--- src/rtl/cpu_control_sequencer_if.sv ---
// Instruction fetch bus between the control sequencer (master) and
// instruction memory (slave). The sequencer drives address and request;
// memory answers with ack and the instruction word.
interface cpu_control_sequencer_if #(
  parameter int PC_WIDTH = 8
);
  logic [PC_WIDTH-1:0] instr_addr;
  logic                mem_req;
  logic                mem_ack;
  logic [7:0]          instr_data;

  modport master (
    output instr_addr,
    output mem_req,
    input  mem_ack,
    input  instr_data
  );

  modport slave (
    input  instr_addr,
    input  mem_req,
    output mem_ack,
    output instr_data
  );
endinterface

--- src/rtl/cpu_control_sequencer.sv ---
// Multi-cycle control unit for the 8-bit CPU: fetches one instruction at a
// time over a req/ack handshake, holds the PC and sequences register-file
// selects, Type4 NOT / branch enables and the ALU enable.
// Optional build macro CTRL_SINGLE_STEP_EN adds i_step and a STEP_WAIT state
// that gates every entry into FETCH.
//
// state       | meaning
// ------------+--------------------------------------------------------
// IDLE        | waiting for i_start, all outputs low
// STEP_WAIT   | (CTRL_SINGLE_STEP_EN only) waiting for i_step before FETCH
// FETCH       | mem_req high until mem_ack; latch IR, PC+1
// DECODE      | drive read selects; HALT opcode -> HALT
// EXECUTE     | one enable per opcode; JMP loads PC and refetches
// WRITEBACK   | write strobe to rd, enable held so the result stays valid
// HALT        | o_halted high; only reset leaves
module cpu_control_sequencer #(
  parameter int                  PC_WIDTH = 8,
  parameter logic [PC_WIDTH-1:0] RESET_PC = '0
) (
  input  logic                   i_clock,
  input  logic                   i_reset,
  input  logic                   i_start,
`ifdef CTRL_SINGLE_STEP_EN
  input  logic                   i_step,
`endif
  input  logic [7:0]             i_branch_target,
  cpu_control_sequencer_if.master mem_if,
  output logic [1:0]             o_r_signal1,
  output logic [1:0]             o_r_signal2,
  output logic [1:0]             o_write_register_selection,
  output logic                   o_write_enable,
  output logic                   o_not_selection,
  output logic                   o_unconditional_br_selection,
  output logic                   o_alu_selection,
  output logic                   o_halted,
  output logic                   o_busy
);

  typedef enum logic [2:0] {
    S_IDLE,
    S_FETCH,
    S_DECODE,
    S_EXECUTE,
    S_WRITEBACK,
    S_HALT
`ifdef CTRL_SINGLE_STEP_EN
    , S_STEP_WAIT
`endif
  } state_t;

  localparam logic [1:0] OP_ADD  = 2'b00;
  localparam logic [1:0] OP_NOT  = 2'b01;
  localparam logic [1:0] OP_JMP  = 2'b10;
  localparam logic [1:0] OP_HALT = 2'b11;

`ifdef CTRL_SINGLE_STEP_EN
  localparam state_t L_FETCH_ENTRY = S_STEP_WAIT;
`else
  localparam state_t L_FETCH_ENTRY = S_FETCH;
`endif

  state_t              r_state;
  state_t              w_state_next;
  logic [PC_WIDTH-1:0] r_pc;
  logic [PC_WIDTH-1:0] w_pc_next;
  logic [7:0]          r_ir;
  logic [7:0]          w_ir_next;
  logic [PC_WIDTH-1:0] w_branch_pc;
  logic [1:0]          w_opcode;

  logic       w_mem_req;
  logic [1:0] w_rsel1;
  logic [1:0] w_rsel2;
  logic [1:0] w_wsel;
  logic       w_we;
  logic       w_not_en;
  logic       w_br_en;
  logic       w_alu_en;
  logic       w_halted;

  assign w_opcode = r_ir[7:6];

  // Branch target comes from an 8-bit register; zero-extend or truncate to the PC.
  generate
    if (PC_WIDTH >= 8) begin : g_bt_wide
      assign w_branch_pc = PC_WIDTH'(i_branch_target);
    end else begin : g_bt_narrow
      assign w_branch_pc = i_branch_target[PC_WIDTH-1:0];
    end
  endgenerate

  // State, PC and IR registers; reset wins over everything.
  always_ff @(posedge i_clock) begin
    if (i_reset) begin
      r_state <= S_IDLE;
      r_pc    <= RESET_PC;
      r_ir    <= '0;
    end else begin
      r_state <= w_state_next;
      r_pc    <= w_pc_next;
      r_ir    <= w_ir_next;
    end
  end

  // Next-state, PC/IR update and Moore outputs decoded from state and IR.
  always_comb begin
    w_state_next = r_state;
    w_pc_next    = r_pc;
    w_ir_next    = r_ir;
    w_mem_req    = 1'b0;
    w_rsel1      = 2'b00;
    w_rsel2      = 2'b00;
    w_wsel       = 2'b00;
    w_we         = 1'b0;
    w_not_en     = 1'b0;
    w_br_en      = 1'b0;
    w_alu_en     = 1'b0;
    w_halted     = 1'b0;
    case (r_state)
      S_IDLE: begin
        if (i_start) w_state_next = L_FETCH_ENTRY;
      end
`ifdef CTRL_SINGLE_STEP_EN
      S_STEP_WAIT: begin
        if (i_step) w_state_next = S_FETCH;
      end
`endif
      S_FETCH: begin
        w_mem_req = 1'b1;
        if (mem_if.mem_ack) begin
          w_ir_next    = mem_if.instr_data;
          w_pc_next    = r_pc + PC_WIDTH'(1);
          w_state_next = S_DECODE;
        end
      end
      S_DECODE: begin
        w_rsel1      = r_ir[3:2];
        w_rsel2      = r_ir[1:0];
        w_state_next = (w_opcode == OP_HALT) ? S_HALT : S_EXECUTE;
      end
      S_EXECUTE: begin
        w_rsel1  = r_ir[3:2];
        w_rsel2  = r_ir[1:0];
        w_alu_en = (w_opcode == OP_ADD);
        w_not_en = (w_opcode == OP_NOT);
        w_br_en  = (w_opcode == OP_JMP);
        if (w_opcode == OP_JMP) begin
          w_pc_next    = w_branch_pc;
          w_state_next = L_FETCH_ENTRY;
        end else begin
          w_state_next = S_WRITEBACK;
        end
      end
      S_WRITEBACK: begin
        w_rsel1      = r_ir[3:2];
        w_rsel2      = r_ir[1:0];
        w_wsel       = r_ir[5:4];
        w_we         = 1'b1;
        w_alu_en     = (w_opcode == OP_ADD);
        w_not_en     = (w_opcode == OP_NOT);
        w_state_next = L_FETCH_ENTRY;
      end
      S_HALT: begin
        w_halted = 1'b1;
      end
      default: begin
        w_state_next = S_IDLE;
      end
    endcase
  end

  assign mem_if.instr_addr            = r_pc;
  assign mem_if.mem_req               = w_mem_req;
  assign o_r_signal1                  = w_rsel1;
  assign o_r_signal2                  = w_rsel2;
  assign o_write_register_selection   = w_wsel;
  assign o_write_enable               = w_we;
  assign o_not_selection              = w_not_en;
  assign o_unconditional_br_selection = w_br_en;
  assign o_alu_selection              = w_alu_en;
  assign o_halted                     = w_halted;
  assign o_busy                       = (r_state != S_IDLE) && (r_state != S_HALT);

endmodule

--- src/flat_wrapper.sv ---
// flat-port wrapper written by rule: the top's interface ports become plain ports
module cpu_control_sequencer_flat 
#(
  parameter int                  PC_WIDTH = 8,
  parameter logic [PC_WIDTH-1:0] RESET_PC = '0
)
  (i_clock, i_reset, i_start, i_branch_target, o_r_signal1, o_r_signal2, o_write_register_selection, o_write_enable, o_not_selection, o_unconditional_br_selection, o_alu_selection, o_halted, o_busy, mem_if_instr_addr, mem_if_mem_req, mem_if_mem_ack, mem_if_instr_data);
  cpu_control_sequencer_if #(.PC_WIDTH(PC_WIDTH)) mem_if_i ();
  input  logic i_clock;
  input  logic i_reset;
  input  logic i_start;
  input  logic [7:0] i_branch_target;
  output logic [1:0] o_r_signal1;
  output logic [1:0] o_r_signal2;
  output logic [1:0] o_write_register_selection;
  output logic o_write_enable;
  output logic o_not_selection;
  output logic o_unconditional_br_selection;
  output logic o_alu_selection;
  output logic o_halted;
  output logic o_busy;
  output wire logic [$bits(mem_if_i.instr_addr)-1:0] mem_if_instr_addr;
  output wire logic [$bits(mem_if_i.mem_req)-1:0] mem_if_mem_req;
  input wire logic [$bits(mem_if_i.mem_ack)-1:0] mem_if_mem_ack;
  input wire logic [$bits(mem_if_i.instr_data)-1:0] mem_if_instr_data;
  assign mem_if_instr_addr = mem_if_i.instr_addr;
  assign mem_if_mem_req = mem_if_i.mem_req;
  assign mem_if_i.mem_ack = mem_if_mem_ack;
  assign mem_if_i.instr_data = mem_if_instr_data;
  cpu_control_sequencer #(.PC_WIDTH(PC_WIDTH), .RESET_PC(RESET_PC)) u_core (.i_clock(i_clock), .i_reset(i_reset), .i_start(i_start), .i_branch_target(i_branch_target), .mem_if(mem_if_i), .o_r_signal1(o_r_signal1), .o_r_signal2(o_r_signal2), .o_write_register_selection(o_write_register_selection), .o_write_enable(o_write_enable), .o_not_selection(o_not_selection), .o_unconditional_br_selection(o_unconditional_br_selection), .o_alu_selection(o_alu_selection), .o_halted(o_halted), .o_busy(o_busy));
endmodule
--- config.mk ---
export PLATFORM = asap7
export DESIGN_NAME = cpu_control_sequencer_flat
export DESIGN_NICKNAME = d
export VERILOG_FILES = /design/src/rtl/cpu_control_sequencer_if.sv /design/src/rtl/cpu_control_sequencer.sv /design/src/flat_wrapper.sv
export SDC_FILE = /design/constraint.sdc
export NUM_CORES = 1
export LEC_CHECK = 0
export BUFFER_PORTS_ARGS = -buffer_cell BUFx2_ASAP7_75t_R
export CORE_AREA = 1 1 8.1 8.3
export CORNER = WC
export DETAILED_ROUTE_END_ITERATION = 8
export DIE_AREA = 0 0 9.1 9.3
export GPL_TIMING_DRIVEN = 0
export SYNTH_ARGS = -nofsm -noshare
export SYNTH_HDL_FRONTEND = slang
export SYNTH_SLANG_ARGS = --single-unit
--- constraint.sdc ---
# times in ps, capacitances in fF
create_clock -name i_clock -period 600 [get_ports i_clock]
set_clock_uncertainty 5 [all_clocks]
set_input_delay 120 -clock i_clock [delete_from_list [all_inputs] [get_ports i_clock]]
set_output_delay 120 -clock i_clock [all_outputs]
set_load 0.5 [all_outputs]
== Yosys cells after proc, flatten, opt, wreduce, memory -nomap -nowiden ==
Index checks and enable logic that the tools add are counted.

* Register bits: 19
* Bits in latches: 0
* Bits in writable memories: 0
* Bits in read-only memories: 0
* Output and inout port bits: 21
* Logic and storage cells: 44
* Memories: 0

* Add/sub/neg operators: 1
* Multipliers: 0
* Divide/modulo/power cells: 0
* $lt $le $gt $ge: 0
* Equality and inequality tests: 12
* Shift operators: 0
* Muxes and demuxes: 17
* Bitwise logic cells: 1
* Reductions and logical operators: 10

{| class="wikitable"
|+ Operators by type and width
! operator !! number
|-
| 3-bit case mux with 6 select lines || 1
|-
| 8-bit two-way mux || 2
|-
| 8-bit case mux with 2 select lines || 1
|-
| 3-bit two-way mux || 4
|-
| 8-bit by 1-bit adder with 8-bit output (second input constant) || 1
|-
| 3-bit by 2-bit equality test with 1-bit output (second input constant) || 2
|-
| 3-bit equality test (second input constant) || 2
|-
| 1-bit two-way mux || 6
|-
| 2-bit two-way mux || 3
|-
| 3-bit AND reduction || 2
|-
| 2-bit equality test (second input constant) || 2
|-
| 2-bit inequality test (second input constant) || 2
|-
| 3-bit by 1-bit equality test with 1-bit output (second input constant) || 1
|-
| 3-bit zero test || 1
|-
| 3-bit inequality test (second input constant) || 1
|-
| 3-bit nonzero test || 1
|-
| 3-bit OR reduction || 1
|-
| 2-bit by 1-bit equality test with 1-bit output (second input constant) || 1
|-
| 2-bit zero test || 1
|-
| 2-bit by 1-bit inequality test with 1-bit output (second input constant) || 1
|-
| 2-bit AND reduction || 1
|-
| 2-bit nonzero test || 1
|-
| 2-bit OR reduction || 1
|-
| 1-bit logical AND || 1
|-
| 1-bit inverter || 1
|}

== Depth between registers and ports, before layout ==
Gate-level depths: netlist of the first run.

* Depth in word-level cells: 3
* Mapped depth: 6
* Depth with buffers taken out: 4

== Worst setup path before layout of the first run ==
Ideal clock, no wire load.

* Path type: reg2out
* From: register u_core.r_state[1]
* To: output port o_r_signal1[0]
* Data arrival time: 287.1 ps
* Data required time: 475.0 ps
* Slack: 187.9 ps
* Stages on the path, launching flop included: 5
* Buffers on the path: 2
* Path through: DFFHQNx1 > BUFx2 > BUFx2 > OA21x2 > NOR2x1

* Longest elaborated chain between the ends: 3
* Elaborated cells on any way between the ends: 5

{| class="wikitable"
|+ Ends and longest elaborated chain
! item !! RTL line !! source
|-
| start, declared || cpu_control_sequencer.sv:62 || <nowiki>state_t r_state;</nowiki>
|-
| start signal, assigned || cpu_control_sequencer.sv:99 || <nowiki>r_state <= w_state_next;</nowiki>
|-
| 3-bit by 2-bit equality test with 1-bit output / 3-bit equality test (equally long branches) || cpu_control_sequencer.sv:119 || <nowiki>case (r_state)</nowiki>
|-
| 3-bit OR reduction (no source line) * || n/a ||
|-
| 2-bit two-way mux * || cpu_control_sequencer.sv:119 ||
|-
| end, declared || flat_wrapper.sv:13 || <nowiki>output logic [1:0] o_r_signal1;</nowiki>
|}

Every way passes the cells marked *; elsewhere a longest branch is shown, timed or not.

== Worst setup path in the final report of the first run ==
Ends and elaborated chain as after synthesis.

==> run metrics, run 1 <==
overall die area=84.6 um^2; number of pins with negative max-slew slack in the final report=0; required time at the endpoint of the critical path=475 ps; peak fanout along the critical path=10; number of diodes=0; sink of the worst hold path=u_core.mem_if.instr_addr[5]; Least-Margin Pin Slew=128 ps; net count of the mapped netlist=177; Setup Fix Bufs, Post-CTS=0; count of hold-fix buffers inserted at cts=0; GR Util All Layers=0.0664; time the worst path needs with I/O delays and setup=560 ps; largest net degree at the start of global routing=11; share of the core filled with cells=0.487; max-slew headroom at the worst pin=0.599; post-synthesis sequential area ratio=0.284; final HPWL from detailed placement=354 um; global-route wire length before repair=713 um; commonest cells after routing, fill and taps aside=BUFx2_ASAP7_75t_R (64), DFFHQNx1_ASAP7_75t_R (19), OA211x2_ASAP7_75t_R (18); setup-violating endpoint count in the final report=0; number of hold violations in the final report=0; number of synthesis warnings=1; reg-to-reg slack, setup=182 ps; Initial Utilization=0.392; area of all sequential standard cells=5.54 um^2; Via density=6.32; clock sinks=19; Post-Synthesis Mean Instance Area=0.124 um^2; clock input transition at the sequential cells of the worst setup and hold paths=53 ps; Max clock buf depth=2; dominant synthesized flop cell=DFFHQNx1_ASAP7_75t_R; fraction of the cycle the final worst path needs=0.934; Worst Reg2Reg Path Length in Cells=6; fillers=271; Core Region=49.7 um^2; synthesized instance count=157; fraction of final layout cells sized beyond drive strength 1=0.562; post-route DRC violation count=0; kind of start point of the critical path=flip-flop; total number of vias=1598; Hold Path Origin=i_reset; Critical Path Start=u_core.r_state[1]; Die Width=9.10 um; critical path start-end classification=reg -> out; CTS Root Buffer Type=BUFx2_ASAP7_75t_R; final total negative setup slack=0 ps; area of the multi-input gates=11.4 um^2; number of instances resized during post-cts repair=0; routability congestion estimate=0.529; number of buffers added by the clock tree synthesis step=3; number of H-tree levels=1; Worst R2R Start=u_core.r_state[1]; number of violations reported at the end of detailed-routing iteration 0=38; critical path data arrival time=435 ps; Distinct cells, synth=27; HP Class=in -> reg; nature of the critical path endpoint=primary output; Max Clock Freq=1780 MHz; top-level port count=41; Net count, final=222; worst IR drop on VDD=663 uV; overall routed net length=449 um; final global-route overflow total=0; WHS Path Cells=2; wire length per cell=1.77 um; max-capacitance violation count=0; PD cells=2790 nW/um^2; outcome=complete, no violations; async set-or-reset flop fraction in the synthesized netlist=0; most common library cell in the layout ignoring fill and taps=BUFx2_ASAP7_75t_R; number of buffers inserted by port buffering=40; count of state elements after synthesis=19; Worst R2R End=u_core.r_ir[3]; Die Y-Extent=9.30 um; synth-to-layout area growth=24.3%; leakage power=323 nW; clock latency reported for the late side of the worst-skew pair=69 ps; TritonCTS clock tree=built; setup repair after global routing missed its margin=no; placement row count=26; first-pass iteration count of the detailed router=2; summed instance area of the synthesized netlist=19.5 um^2; vias in the first global route=1600; antenna viol nets, final=0
## worst max-delay path, cell delays in order, from the launching register on
cell	delay, ps
DFFHQNx1_ASAP7_75t_R	116
BUFx2_ASAP7_75t_R	71
BUFx2_ASAP7_75t_R	66
OA21x2_ASAP7_75t_R	60
NOR2x1_ASAP7_75t_R	21
BUFx2_ASAP7_75t_R	32
## through the flow
stage | std cells | total power, mW | hold slack [ps] | worst slack (ps) | cell area (um^2)
after detailed placement | 249 | 0.0540 | 98.6 | 127 | 23.9
final | 253 | 0.0675 | 67.5 | 39.7 | 24.2
after floorplan | 157 | 0.0490 | 89.5 | 188 | 19.5
after CTS | 253 | 0.0676 | 67.9 | 39.6 | 24.2
after global placement | 249 | 0.0537 | 94.8 | 130 | 23.9
after global routing | 253 | 0.0695 | 66.1 | 23.7 | 24.2
## worst max-delay path by stage
stage / endpoint / slack, ps / cells past startpoint
2_1_floorplan: o_r_signal1[0] / 188 / 4
3_3_place_gp: o_alu_selection / 130 / 5
3_5_place_dp: o_r_signal1[0] / 127 / 5
4_1_cts: o_r_signal1[0] / 40 / 5
5_1_grt: o_r_signal1[0] / 24 / 5
6_report: o_r_signal1[0] / 40 / 5
## per-layer routing
metal	part of all wire	track usage	routed length [um]	vias to the layer above
M1	-	-	-	638
M2	0.37	0.141	167	830
M3	0.49	0.132	218	101
M4	0.082	0.0216	37	29
M5	0.056	0.0285	25	0
M6	0	0	0	0
M7	0	0	0	-
## power by group
group / leakage [nW] / switching, mW / internal (mW) / total [mW]
Clock: 3.77 / 0.00941 / 0.00529 / 0.0147
Combinational: 269 / 0.00907 / 0.00955 / 0.0189
Sequential: 49.7 / 0.00201 / 0.0318 / 0.0339
## synthesized netlist by cell type, types with 2 or more instances
library cell	instances	area share
OR4x1_ASAP7_75t_R	2	0.010
OA221x2_ASAP7_75t_R	2	0.024
NAND2x1_ASAP7_75t_R	13	0.058
AND3x1_ASAP7_75t_R	5	0.022
AO32x1_ASAP7_75t_R	6	0.036
INVx1_ASAP7_75t_R	17	0.038
OA211x2_ASAP7_75t_R	18	0.11
OA21x2_ASAP7_75t_R	4	0.021
OR3x1_ASAP7_75t_R	6	0.027
NOR2x1_ASAP7_75t_R	9	0.040
AND2x2_ASAP7_75t_R	6	0.027
DFFHQNx1_ASAP7_75t_R	19	0.28
OR2x2_ASAP7_75t_R	3	0.013
AO21x1_ASAP7_75t_R	6	0.027
AND4x1_ASAP7_75t_R	2	0.010
OA31x2_ASAP7_75t_R	5	0.056
BUFx2_ASAP7_75t_R	20	0.075
AO211x2_ASAP7_75t_R	5	0.060
## kinds of logic (layout without fill, tap and decap cells)
group           Yosys count  in the layout  share of synthesized area
simple gates             49             49                      0.228
buf+inv                  40             84                      0.128
flops                    19             19                      0.284
compound gates           49             49                      0.360
## cell type report
cell class,count,area share
Buffer,22,0.0699
Clock buffer,4,0.0120
Inverter,18,0.0331
Multi-Input combinational cell,98,0.473
Sequential cell,19,0.229
Tap cell,52,0.0627
Timing Repair Buffer,40,0.120
## flip-flops by register name (all words and copies together) (netlist names)
register	count
u_core.mem_if.instr_addr	8
u_core.r_ir	8
u_core.r_state	3
Note: power is estimated with default switching activity, not from simulation.
==> run 2: changes to the inputs <==
--- a/config.mk
+++ b/config.mk
@@ -11,6 +11,7 @@
 export DETAILED_ROUTE_END_ITERATION = 8
 export DIE_AREA = 0 0 9.1 9.3
 export GPL_TIMING_DRIVEN = 0
+export PLACE_DENSITY_LB_ADDON = 0.12
 export SYNTH_ARGS = -nofsm -noshare
 export SYNTH_HDL_FRONTEND = slang
 export SYNTH_SLANG_ARGS = --single-unit
==> run 2 against run 1 <==
Against the previous run:
- die area is the same
- setup slack got worse by 2.6 ps
- cell count unchanged
- core utilization stayed put
- hold slack got worse by 2.4 ps
- sequential power hardly changed
- maximum frequency fell by 0.47%
- routed wire length rose by 4.2%
- critical path type unchanged
- highest routed layer unchanged
==> run metrics, run 2 (same netlist as run 1, synthesis figures left out) <==
Max Clock Freq=1780 MHz; first-pass iteration count of the detailed router=2; Max clock buf depth=2; Die Width=9.10 um; wire length on M2=189 um; sum of internal, switching and leakage power=0.0678 mW; overall die area=84.6 um^2; max-slew headroom at the worst pin=0.577; critical path start-end classification=reg -> out; global-route wire length before repair=756 um; share of the core filled with cells=0.487; antenna viol nets, final=0; Worst R2R End=u_core.r_ir[2]; nature of the critical path endpoint=primary output; HP Class=in -> reg; number of pins with negative max-slew slack in the final report=0; Core Region=49.7 um^2; clock input transition at the sequential cells of the worst setup and hold paths=55 ps; Worst Reg2Reg Path Length in Cells=6; hold_ws=65.1 ps; worst IR drop on VDD=747 uV; Hold Path Origin=i_reset; number of buffers added by the clock tree synthesis step=3; Setup crit end=o_r_signal1[0]; Net count, final=222; clock sinks=19; number of hold violations in the final report=0; required time at the endpoint of the critical path=475 ps; number of diodes=0; Critical Path Start=u_core.r_state[1]; outcome=complete, no violations; GR Util All Layers=0.0703; cell area after placement=23.9 um^2; reg-to-reg slack, setup=183 ps; final HPWL from detailed placement=354 um; CTS Root Buffer Type=BUFx2_ASAP7_75t_R; TritonCTS clock tree=built; most common library cell in the layout ignoring fill and taps=BUFx2_ASAP7_75t_R; total M4 wirelength after detailed routing=47 um; Worst R2R Start=u_core.r_state[1]; synth-to-layout area growth=24.3%; routability congestion estimate=0.512; number of violations reported at the end of detailed-routing iteration 0=36; Initial Utilization=0.392; setup repair after global routing missed its margin=no; max-capacitance violation count=0; top-level port count=41; number of buffers inserted by port buffering=40; uppermost layer routed=M5; amount of wire on M3 after detailed routing=218 um; count of hold-fix buffers inserted at cts=0; Setup Fix Bufs, Post-CTS=0; Least-Margin Pin Slew=135 ps; number of instances resized during post-cts repair=0; wire length per cell=1.85 um; vias in the first global route=1594; WHS Path Cells=2; fraction of the cycle the final worst path needs=0.938; total number of vias=1545; final total negative setup slack=0 ps; commonest cells after routing, fill and taps aside=BUFx2_ASAP7_75t_R (64), DFFHQNx1_ASAP7_75t_R (19), OA211x2_ASAP7_75t_R (18); PD cells=2800 nW/um^2; fraction of final layout cells sized beyond drive strength 1=0.562; time the worst path needs with I/O delays and setup=563 ps; kind of start point of the critical path=flip-flop; leakage power=323 nW; placement row count=26; post-route DRC violation count=0; overall routed net length=468 um; Design Area, Final=24.2 um^2; Via density=6.11; number of H-tree levels=1; final global-route overflow total=0; clock latency reported for the late side of the worst-skew pair=70 ps; critical path data arrival time=438 ps; setup-violating endpoint count in the final report=0; largest net degree at the start of global routing=11; Die Y-Extent=9.30 um; peak fanout along the critical path=10
run 2: cell counts in the layout (fill, tap and decap cells not counted):
No cell type changed its count.
run 2: final cells by class:
| class | count | area [um^2] |
|---|---|---|
| timing repair buffer | 40 | 2.92 |
| tap | 52 | 1.52 |
| buffer | 22 | 1.69 |
| sequential | 19 | 5.54 |
| fill | 296 | 25.5 |
| clock buffer | 4 | 0.292 |
| multi-input combinational | 98 | 11.4 |
| inverter | 18 | 0.802 |
run 2: metrics by stage:
step	setup slack [ps]	instances
6_report	37.0	253
4_1_cts	34.2	253
3_3_place_gp	127	249
5_1_grt	14.0	253
3_5_place_dp	123	249
2_1_floorplan	188	157
run 2: how the worst min path moves through the flow:
stage,slack (ps),to
2_1_floorplan,90,u_core.mem_if.instr_addr[5]
3_3_place_gp,96,u_core.mem_if.instr_addr[5]
3_5_place_dp,100,u_core.mem_if.instr_addr[5]
4_1_cts,64,u_core.mem_if.instr_addr[5]
5_1_grt,63,u_core.mem_if.instr_addr[5]
6_report,65,u_core.mem_if.instr_addr[5]
run 2: report_power, final:
part | internal (mW) | switching, mW | leakage, nW | total [mW]
logic | 0.00955 | 0.00902 | 269 | 0.0188
clock network | 0.00530 | 0.00979 | 3.77 | 0.0151
registers | 0.0318 | 0.00204 | 49.7 | 0.0339
run 2: worst max-delay path: stages, from the launching register on:
cell	delay (ps)
DFFHQNx1_ASAP7_75t_R	115
BUFx2_ASAP7_75t_R	70
BUFx2_ASAP7_75t_R	66
OA21x2_ASAP7_75t_R	61
NOR2x1_ASAP7_75t_R	22
BUFx2_ASAP7_75t_R	32
run 2: routing by layer:
layer,vias up,track usage
M1,638,-
M2,811,0.162
M3,78,0.132
M4,18,0.0312
M5,0,0.0185
M6,0,0
M7,-,0
==> run 3: changes to the inputs <==
--- a/config.mk
+++ b/config.mk
@@ -11,7 +11,7 @@
 export DETAILED_ROUTE_END_ITERATION = 8
 export DIE_AREA = 0 0 9.1 9.3
 export GPL_TIMING_DRIVEN = 0
-export PLACE_DENSITY_LB_ADDON = 0.12
+export PLACE_DENSITY_LB_ADDON = 0.15
 export SYNTH_ARGS = -nofsm -noshare
 export SYNTH_HDL_FRONTEND = slang
 export SYNTH_SLANG_ARGS = --single-unit
==> run 3 against run 2 <==
Against the previous run:
- sequential power barely moved
- combinational power about the same
- total power decreased by 0.56%
- final area did not move
- critical path depth is the same
- maximum frequency hardly changed
- first-iteration DRC count down 28%
- register-to-register slack hardly changed
- core utilization unchanged
- count of clock-buffer cells in the layout unchanged
- non-clock buffer count unchanged
==> run metrics, run 3 (same netlist as run 1, synthesis figures left out) <==
kind of start point of the critical path=flip-flop; routability congestion estimate=0.542; clock sinks=19; number of buffers added by the clock tree synthesis step=3; most common library cell in the layout ignoring fill and taps=BUFx2_ASAP7_75t_R; max-capacitance violation count=0; worst IR drop on VDD=555 uV; fillers=299; critical path data arrival time=438 ps; fraction of the cycle the final worst path needs=0.939; number of pins with negative max-slew slack in the final report=0; number of hold violations in the final report=0; final total negative setup slack=0 ps; setup repair after global routing missed its margin=no; required time at the endpoint of the critical path=475 ps; TritonCTS clock tree=built; number of instances resized during post-cts repair=0; outcome=complete, no violations; overall routed net length=454 um; synth-to-layout area growth=24.3%; max-slew headroom at the worst pin=0.567; time the worst path needs with I/O delays and setup=563 ps; amount of wire on M3 after detailed routing=211 um; global-route wire length before repair=726 um; count of hold-fix buffers inserted at cts=0; peak fanout along the critical path=10; overall die area=84.6 um^2; largest net degree at the start of global routing=11; sum of internal, switching and leakage power=0.0674 mW; antenna viol nets, final=0; wire length per cell=1.79 um; total M4 wirelength after detailed routing=44 um; nature of the critical path endpoint=primary output; number of buffers inserted by port buffering=40; Die Y-Extent=9.30 um; Initial Utilization=0.392; uppermost layer routed=M5; final global-route overflow total=0; number of violations reported at the end of detailed-routing iteration 0=26; Core Region=49.7 um^2; Die Width=9.10 um; number of diodes=0; fraction of final layout cells sized beyond drive strength 1=0.562; first-pass iteration count of the detailed router=3; GR Util All Layers=0.0682; Setup Fix Bufs, Post-CTS=0; commonest cells after routing, fill and taps aside=BUFx2_ASAP7_75t_R (64), DFFHQNx1_ASAP7_75t_R (19), OA211x2_ASAP7_75t_R (18); clock latency reported for the late side of the worst-skew pair=69 ps; Max Clock Freq=1780 MHz; critical path start-end classification=reg -> out; PD cells=2790 nW/um^2; leakage power=323 nW; Via density=6.26; wire length on M2=178 um; final HPWL from detailed placement=345 um; Least-Margin Pin Slew=138 ps; number of H-tree levels=1; top-level port count=41; post-route DRC violation count=0; clock input transition at the sequential cells of the worst setup and hold paths=53 ps; HP Class=in -> reg; placement row count=26; CTS Root Buffer Type=BUFx2_ASAP7_75t_R; area of all sequential standard cells=5.54 um^2; total number of vias=1585; setup-violating endpoint count in the final report=0; vias in the first global route=1558; share of the core filled with cells=0.487; Net count, final=222; area of the multi-input gates=11.4 um^2; Max clock buf depth=2
==> run 3: cell counts in the layout (fill, tap and decap cells not counted) <==
Identical to the previous run, type by type.
==> run 3: worst paths after layout <==
kind,start,endpoint,slack [ps],depth (start not counted)
min reg2reg,u_core.mem_if.instr_addr[5],u_core.mem_if.instr_addr[5],96,1
max reg2reg,u_core.r_state[1],u_core.r_ir[1],184,6
max,u_core.r_state[1],o_r_signal1[0],37,5
min,i_reset,u_core.mem_if.instr_addr[5],66,2
==> run 3: worst max-delay path, stage by stage (launching register included) <==
cell and delay (ps):
DFFHQNx1_ASAP7_75t_R 114, BUFx2_ASAP7_75t_R 72, BUFx2_ASAP7_75t_R 67, OA21x2_ASAP7_75t_R 61, NOR2x1_ASAP7_75t_R 22, BUFx2_ASAP7_75t_R 32
==> run 3: per-stage QoR <==
step           instance area, um^2  instances  hold WS (ps)  setup WS, ps
2_1_floorplan                 19.5        157          89.5           188
3_3_place_gp                  23.9        249          95.3           127
3_5_place_dp                  23.9        249          97.0           126
4_1_cts                       24.2        253          63.5          37.3
5_1_grt                       24.2        253          65.0          21.8
6_report                      24.2        253          66.3          36.8
==> run 3: power by group <==
| part | internal (mW) | switching, mW | total, mW |
|---|---|---|---|
| Sequential | 0.0318 | 0.00201 | 0.0339 |
| Clock | 0.00529 | 0.00943 | 0.0147 |
| Combinational | 0.00955 | 0.00904 | 0.0189 |
| Total | 0.0466 | 0.0205 | 0.0674 |
==> run 3: cell type report <==
cell class / instances / share of cell area
tap: 52 / 0.0627
timing repair buffer: 40 / 0.120
clock buffer: 4 / 0.0120
buffer: 22 / 0.0699
multi-input combinational: 98 / 0.473
sequential: 19 / 0.229
inverter: 18 / 0.0331
==> run 3: metal layers <==
| layer | up-vias | global-route usage |
|---|---|---|
| M7 | - | 0 |
| M6 | 0 | 0 |
| M5 | 0 | 0.0230 |
| M4 | 22 | 0.0282 |
| M3 | 99 | 0.129 |
| M2 | 826 | 0.154 |
| M1 | 638 | - |
